**src/rtl/seg7_pkg.sv**
```systemverilog
// Shared constants, scan state type and anode helper for the 4-digit 7-segment scan controller.
package seg7_pkg;

    localparam int         SEG7_DIGITS       = 4;
    localparam logic [3:0] SEG7_BLANK_NIBBLE = 4'hF;
    localparam logic [3:0] SEG7_AN_OFF       = 4'b1111;

    typedef enum logic {
        GUARD = 1'b0,
        SHOW  = 1'b1
    } seg7_state_e;

    // Active-low one-hot anode enable for the selected digit.
    function automatic logic [3:0] seg7_anode(input logic [1:0] sel);
        logic [3:0] one_hot;
        one_hot = 4'b0001 << sel;
        return ~one_hot;
    endfunction

endpackage

```
**src/rtl/seg7_slot_timer.sv**
```systemverilog
// Slot counter, digit select and GUARD/SHOW state. Exposes next-cycle values so the
// parent can register its outputs in step with the counter.
module seg7_slot_timer
    import seg7_pkg::*;
#(
    parameter int REFRESH_DIV  = 100000,
    parameter int BLANK_CYCLES = 1000
) (
    input  logic       clk,
    input  logic       rst,
    input  logic       en,
    output logic [1:0] sel,
    output logic [1:0] sel_nxt,
    output logic       show_nxt,
    output logic       slot_end_nxt
);

    localparam int            CW       = $clog2(REFRESH_DIV);
    localparam logic [CW-1:0] CNT_LAST = CW'(REFRESH_DIV - 1);
    localparam logic [CW-1:0] CNT_SHOW = CW'(BLANK_CYCLES);

    logic [CW-1:0] cnt;
    logic [CW-1:0] cnt_nxt;
    seg7_state_e   state;
    seg7_state_e   state_nxt;

    // NOTE: sequential state uses non-blocking assignments so every register
    // samples the pre-edge values, independent of statement order.
    always_ff @(posedge clk) begin
        if (rst) begin
            cnt   <= '0;
            sel   <= 2'd0;
            state <= GUARD;
        end else begin
            cnt   <= cnt_nxt;
            sel   <= sel_nxt;
            state <= state_nxt;
        end
    end

    // NOTE: every output of this block gets a default first, so no path can
    // leave a signal unassigned and infer a latch.
    always_comb begin
        cnt_nxt   = cnt;
        sel_nxt   = sel;
        state_nxt = state;
        if (!en) begin
            cnt_nxt   = '0;
            sel_nxt   = 2'd0;
            state_nxt = GUARD;
        end else if (cnt == CNT_LAST) begin
            cnt_nxt   = '0;
            sel_nxt   = sel + 2'd1;
            state_nxt = (BLANK_CYCLES == 0) ? SHOW : GUARD;
        end else begin
            cnt_nxt = cnt + 1'b1;
            if (state == GUARD && cnt_nxt >= CNT_SHOW) begin
                state_nxt = SHOW;
            end
        end
        show_nxt     = (state_nxt == SHOW);
        slot_end_nxt = (cnt_nxt == CNT_LAST);
    end

endmodule

```
**src/rtl/seg7_scan_ctrl.sv**
```systemverilog
// 4-digit common-anode 7-segment scan controller with frame-aligned double buffering.
// Optional leading-zero suppression when SEG7_LZ_BLANK_EN is defined.
module seg7_scan_ctrl
    import seg7_pkg::*;
#(
    parameter int REFRESH_DIV  = 100000,
    parameter int BLANK_CYCLES = 1000
) (
    input  logic        clk,
    input  logic        rst,
    input  logic        en,
    input  logic [15:0] value,
    input  logic        load,
    input  logic [3:0]  blank_mask,
    output logic [3:0]  digit,
    output logic [1:0]  sel,
    output logic [3:0]  an,
    output logic        frame_tick,
    output logic        load_ack
);

    logic [1:0]  sel_nxt;
    logic        show_nxt;
    logic        slot_end_nxt;
    logic        frame_tick_nxt;
    logic [15:0] shadow;
    logic [15:0] shadow_nxt;
    logic [15:0] pending;
    logic        pending_valid;
    logic        pending_valid_nxt;
    logic [3:0]  blank_eff;
    logic [3:0]  nibble_nxt;

    seg7_slot_timer #(
        .REFRESH_DIV  (REFRESH_DIV),
        .BLANK_CYCLES (BLANK_CYCLES)
    ) u_timer (
        .clk          (clk),
        .rst          (rst),
        .en           (en),
        .sel          (sel),
        .sel_nxt      (sel_nxt),
        .show_nxt     (show_nxt),
        .slot_end_nxt (slot_end_nxt)
    );

    // load_ack is high exactly in the cycle the commit happens, so it doubles as the commit strobe.
    assign frame_tick_nxt    = slot_end_nxt && (sel_nxt == 2'(SEG7_DIGITS - 1));
    assign pending_valid_nxt = load || (pending_valid && !load_ack);
    assign shadow_nxt        = load_ack ? pending : shadow;
    assign nibble_nxt        = shadow_nxt[{sel_nxt, 2'b00} +: 4];

`ifdef SEG7_LZ_BLANK_EN
    logic [3:0] lz_mask;

    always_comb begin
        lz_mask    = 4'b0000;
        lz_mask[3] = (shadow_nxt[15:12] == 4'h0);
        lz_mask[2] = lz_mask[3] && (shadow_nxt[11:8] == 4'h0);
        lz_mask[1] = lz_mask[2] && (shadow_nxt[7:4] == 4'h0);
    end

    assign blank_eff = blank_mask | lz_mask;
`else
    assign blank_eff = blank_mask;
`endif

    always_ff @(posedge clk) begin
        if (rst) begin
            shadow        <= 16'hFFFF;
            pending       <= 16'hFFFF;
            pending_valid <= 1'b0;
        end else begin
            shadow        <= shadow_nxt;
            pending_valid <= pending_valid_nxt;
            if (load) begin
                pending <= value;
            end
        end
    end

    // NOTE: outputs are registered from the timer's next-state values, so in any
    // cycle an/digit/frame_tick describe the same slot position that sel reports.
    always_ff @(posedge clk) begin
        if (rst) begin
            digit      <= SEG7_BLANK_NIBBLE;
            an         <= SEG7_AN_OFF;
            frame_tick <= 1'b0;
            load_ack   <= 1'b0;
        end else begin
            frame_tick <= frame_tick_nxt;
            load_ack   <= frame_tick_nxt && pending_valid_nxt;
            an         <= show_nxt ? seg7_anode(sel_nxt) : SEG7_AN_OFF;
            if (!en || blank_eff[sel_nxt]) begin
                digit <= SEG7_BLANK_NIBBLE;
            end else begin
                digit <= nibble_nxt;
            end
        end
    end

endmodule

```
**config.mk**
```make
export PLATFORM = asap7
export DESIGN_NAME = seg7_scan_ctrl
export DESIGN_NICKNAME = d
export VERILOG_FILES = /design/src/rtl/seg7_pkg.sv /design/src/rtl/seg7_slot_timer.sv /design/src/rtl/seg7_scan_ctrl.sv
export SDC_FILE = /design/constraint.sdc
export NUM_CORES = 1
export LEC_CHECK = 0
export BUFFER_PORTS_ARGS = -buffer_cell BUFx4_ASAP7_75t_R
export CAP_MARGIN = 0
export CORE_MARGIN = 1.2
export CORE_UTILIZATION = 59
export CORNER = WC
export CTS_CLUSTER_SIZE = 16
export DETAILED_ROUTE_END_ITERATION = 12
export GPL_TIMING_DRIVEN = 0
export PLACE_DENSITY_LB_ADDON = 0.15
export SLEW_MARGIN = 20
export SYNTH_ARGS = -nofsm -noshare
export SYNTH_HDL_FRONTEND = slang
export SYNTH_SLANG_ARGS = --single-unit
```
**constraint.sdc**
```tcl
# times in ps, capacitances in fF
create_clock -name clk -period 550 [get_ports clk]
set_input_delay 110 -clock clk [delete_from_list [all_inputs] [get_ports clk]]
set_output_delay 110 -clock clk [all_outputs]
set_load 0.5 [all_outputs]
```
Word level (Yosys, flattened, before mapping). Cells that the tools add are included.

Output and inout port bits: 12. Register bits after elaboration: 63. Word-level logic and storage cells: 42. Input bits: 24.

Add/sub/neg operators: 2. Shift operators: 2. Equal/unequal tests: 3. Bitwise logic cells: 3. Reduce and logical (&&, ||, !) cells: 10. $lt $le $gt $ge: 2. Multiplexer cells: 10.

Operators with widths (count): $eq A17 B17 Y1 const B (2); $mux W17 (2); $add A17 B1 Y17 const B (1); $ge A17 B10 Y1 const B (1); $mux W16 (1); $shiftx A16 B5 Y4 (1); $logic_and A1 B1 Y1 (4); $mux W1 (4); $mux W2 (2); $not A4 Y4 (1); $reduce_or A2 Y1 (2); $shl A1 B2 Y4 const A (1); $lt A2 B3 Y1 const B (1); $add A2 B1 Y2 const B (1); $bmux W1 S2 (1); $eq A2 B2 Y1 const B (1); $logic_not A1 Y1 (2); $logic_or A1 B1 Y1 (2); $not A1 Y1 (2).

Depth between registers and ports, before layout.
Depth in word-level cells: 8. Gate-level depth with buffers: 8. Gate-level depth less buffers: 6.

Modules after synthesis. Synthesis repeated with hierarchy kept, for this count alone.

Cell total of the unflattened synthesis: 315. Area total of the unflattened synthesis: 42.646 um^2.

By module, submodules not included: seg7_scan_ctrl (area an instance 26.331 um^2, sequential area each 12.539 um^2, cells an instance 194, instances 1); seg7_slot_timer (area an instance 16.315 um^2, sequential area each 5.832 um^2, cells an instance 121, instances 1).

Worst setup path before layout. OpenSTA, ideal clock, no wires.

Path kind: reg2reg. Start point: reg u_timer.cnt[1]. End point: reg an[3]. Required time: 522.1 ps. Library setup time: 27.9 ps. Arrival time: 469.3 ps. Path slack: 52.8 ps. Period minus slack after synthesis: 497.2 ps. Path buffers: 0. Stages on the path, launching flop included: 7. Path through: DFFHQNx1 -> OR5x2 -> OR5x2 -> XNOR2x2 -> AND5x1 -> AO21x1 -> OR2x2.

Cells in the longest elaborated chain, start to end: 8. Elaborated cells on any way between the ends: 13. Classes of those cells: add/sub: 1; order compare: 1; eq/ne: 1; shift: 1; mux: 5; bitwise: 2; reduce/logical: 2.

RTL lines: start, declared (line seg7_slot_timer.sv:22) `logic [CW-1:0] cnt;`; start signal, assigned (line seg7_slot_timer.sv:35) `cnt <= cnt_nxt;`; $add A17 B1 Y17 (line seg7_slot_timer.sv:56) `cnt_nxt = cnt + 1'b1;`; $ge A17 B10 Y1 (line seg7_slot_timer.sv:57) `if (state == GUARD && cnt_nxt >= CNT_SHOW) begin`; $logic_and A1 B1 Y1 (line seg7_slot_timer.sv:57); $mux W1 (line seg7_slot_timer.sv:57); $mux W1 (line seg7_slot_timer.sv:51) `end else if (cnt == CNT_LAST) begin`; $mux W1 (line seg7_slot_timer.sv:47) `if (!en) begin`; $not A1 Y1 (no source line); $reduce_or A2 Y1 (no source line); end signal, assigned (line seg7_scan_ctrl.sv:93) `an <= show_nxt ? seg7_anode(sel_nxt) : SEG7_AN_OFF;`; end, declared (line seg7_scan_ctrl.sv:17) `output logic [3:0] an,`.

Parallel ways exist; a longest one is shown, timed or not. A chain may end at the register's enable or synchronous reset.

Final worst setup path.
Start point: reg u_timer.cnt[2]. End point: reg digit[3].

Cells in the longest elaborated chain, start to end: 7. Elaborated cells on any way between the ends: 8. Classes of those cells: eq/ne: 1; shift: 1; mux: 4; reduce/logical: 2.

RTL lines: $eq A17 B17 Y1 * (line seg7_slot_timer.sv:51); $mux W2 * (line seg7_slot_timer.sv:51); $mux W2 * (line seg7_slot_timer.sv:47); $bmux W1 S2 (line seg7_scan_ctrl.sv:94) `if (!en || blank_eff[sel_nxt]) begin`; $mux W1 (not written as such) (line seg7_scan_ctrl.sv:94); $logic_or A1 B1 Y1 (line seg7_scan_ctrl.sv:94); $reduce_or A2 Y1 (no source line); end signal, assigned (line seg7_scan_ctrl.sv:97) `digit <= nibble_nxt;`; end, declared (line seg7_scan_ctrl.sv:15) `output logic [3:0] digit,`.

Mark *: on every way between the ends. The rest lies on a longest branch, timed or not. The select of a mux whose other input is x is not followed.

==> results.md <==
* Status: completed
* Critical Path Start: u_timer.cnt[2]
* Cells after synthesis at 349
* Mean Syn Cell Area at around 0.13 um^2
* Clock Sinks at 63
* Pin count of the biggest net entering global routing at 14
* Row cnt at 31
* CP arrival at 623 ps
* Max clock buf depth at 2
* Max Clock Skew at around 11 ps
* DRT iter0 DRCs at 77
* Vias at between 3000 and 4000
* Seq/Total Area, Yosys at about two fifths
* Clk root buf: BUFx2
* Post-route minimum period at roughly 530 ps
* CP cell instances: OR5x2 -> BUFx6f -> OR2x2 -> OR4x1 -> AND4x1 -> OR5x1 -> AO211x2
* FF-to-FF path depth at 7
* GR Util All Layers at under 10%
* Layout Nets at 421
* R2r setup slk at between 20 and 25 ps
* Critical Path Fanout Max at 10
* Crit path to: digit[3]
* Hold Crit Class: input port to register
* # DRC at 0
* Buffers on Ports at 33
* Die W at between 10 and 15 um
* Cell area after synthesis at ~45 um^2
* Number of CTS-inserted buffers at 9
* Initial Util at between 60% and 70%
* MaxCap Viol Count at 0
* Netlist cell types at 32
* Slew HR at 70.03%
* Setup Viol. Count Final at 0
* Worst setup SP type: register
* Final Cycle Share at 96.25%
* Hold buffers post-CTS at 0
* Share of post-route cells with drive strength above 1 at around two fifths
* Placer Congestion at 0.5867
* Hold Crit Depth at 2
* Global-route wire length before repair at approximately 1300 um
* Hold wc startpoint: rst
* Congestion Overflow GR at 0
* Area growth syn-to-layout at 18.37%
* Worst-skew pair later-pin latency at approximately 100 ps
* Routed WL per cell at approximately 1.8 um
* Unrepaired setup endpoints after global routing: no
* Fmax at ~1.9 GHz
* Leakage power at 713.6 nW
* Htree depth at 3
* Worst vdd rail ir drop at ~0.0026 V
* Synthesized Nets at ~370
* Hold Vio Cnt, Final at 0
* Antenna diode instance count at 0
* Worst path slowest cell: DFFHQNx1
* Worst-Margin Slew at approximately 96 ps
* Clk slew on worst S/H paths at between 50 and 60 ps
* Post-DRT Antenna Nets at 0
* Top cell type's share of synthesized area at roughly 41%
* Synth top area cells: DFFHQNx1 (41%), OR2x2 (7.2%), AND2x2 (6.8%)
* Die H at between 10 and 15 um
* First drt pass iteration count at 4
* Reg-to-Reg Start: u_timer.cnt[2]
* CP max stage delay at approximately 110 ps
* Die Footprint at about 120 um^2
* Flops & latches, synth at 63
* Hpwl dp at just over 600 um
* Worst Slack Setup Final at 20.61 ps
* R2R Path End: digit[3]
* Count of pins over their slew limit at 0
* Setup TNS at 0 ps
* Yosys top cell by area: DFFHQNx1
* TritonCTS clock tree: built
* Crit path kind: register to register
* Synth Warn # at 1
* Core footprint at just over 70 um^2
* Pwr dens at approximately 4500 mW/mm^2
* Io pins at 36
* Nature of the critical path endpoint: register
* Via density at between 6 and 7
* Post-layout util at ~73%
* Vias in the first global route at between 2000 and 3000
* Dpl ws at 21.93 ps
* Routed Wire Length at just over 800 um
* Worst path required time at between 600 and 700 ps
==> power breakdown <==
part / internal [mW] / switching, mW
logic: 0.00756 / 0.00609
clock network: 0.0733 / 0.0446
registers: 0.108 / 0.00147
==> cells in the final DEF, fill, tap and decap left out, types with 5 or more instances in the layout <==
| cell type | count |
|---|---|
| DFFHQNx1 | 63 |
| OR2x2 | 37 |
| AND2x2 | 35 |
| BUFx4 | 33 |
| BUFx2 | 27 |
| INVx1 | 27 |
| NAND2x1 | 27 |
| AO21x1 | 26 |
| AND3x1 | 19 |
| AOI21x1 | 17 |
| OR3x1 | 15 |
| AND4x1 | 12 |
| NOR2x1 | 9 |
| XNOR2x2 | 5 |
==> cells by family after synthesis <==
kind of cell    count (synthesis)  share of synthesized area [%]
buf+inv                        45                          5.941
simple gates                  172                          34.87
compound gates                 62                          15.98
flops                          63                          40.68
xor+xnor                        7                          2.519
==> metrics by stage <==
stage          hold WS [ps]  power [mW]  std cells  area (um^2)
3_5_place_dp          97.25      0.1277        444        50.33
4_1_cts               41.74      0.2421        460        53.10
2_1_floorplan         93.95      0.1230        349        45.15
6_report              42.59      0.2412        464        53.45
3_3_place_gp          97.61      0.1276        444        50.33
5_1_grt               38.85      0.2462        464        53.45
==> routing by layer <==
metal	vias up	track usage [%]	wire length [um]
M1	1276	-	-
M2	1655	20.57	335
M3	222	15.29	366
M4	25	2.599	94
M5	0	2.590	25
M6	0	0	0
M7	-	0	0
==> layout make-up <==
cell class | count | area, um^2
buffer | 17 | 1.458
clock buffer | 13 | 2.406
clock inverter | 3 | 0.3499
fill | 392 | 19.32
inverter | 28 | 1.239
multi-input combinational | 241 | 24.16
sequential | 63 | 18.37
tap | 62 | 1.808
timing repair buffer | 37 | 3.660
==> worst min path at each step <==
stage,to,slack (ps)
after floorplan,pending_valid,94
after global placement,pending_valid,98
after detailed placement,pending_valid,97
after CTS,pending_valid,42
after global routing,pending_valid,39
final,pending_valid,43
==> what timing repair did <==
item | 4_1_cts | 5_1_grt
gates resized for setup | 1 | 1
setup buffers | 0 | 4
setup endpoints to repair | 1 | 8
==> critical path: cells and delay by family, from the launching register on <==
kind	cells	cell delay, ps
AND/OR/NAND/NOR	5	328
buffers and inverters	1	41
AO/OA/AOI/OAI	1	44
flip-flops	1	112
==> flip-flops by register name, summed over array words and instances, names as in the netlist <==
name,flops
an,4
digit,4
frame_tick,1
load_ack,1
pending,16
pending_valid,1
shadow,16
u_timer.cnt,17
u_timer.sel,2
u_timer.state,1
==> synth_stat cells <==
cell	count
OR3x1	15
OR5x1	1
XOR2x2	1
AOI21x1	17
AO31x2	1
BUFx6f	3
OAI21x1	3
AND2x2	35
AND5x1	4
NOR3x1	1
OA211x2	1
NAND2x1	28
XNOR2x1	1
OA31x2	1
AO32x1	2
OA21x2	2
AND3x1	19
BUFx2	14
OR2x4	1
NOR2x1	9
OR2x2	37
AO21x1	26
XNOR2x2	5
DFFHQNx1	63
AND4x1	12
OR5x2	3
AO221x1	1
AO22x1	4
OR4x1	4
AO211x2	4
OR4x2	3
INVx1	28
(Power assumes the default switching activity.)
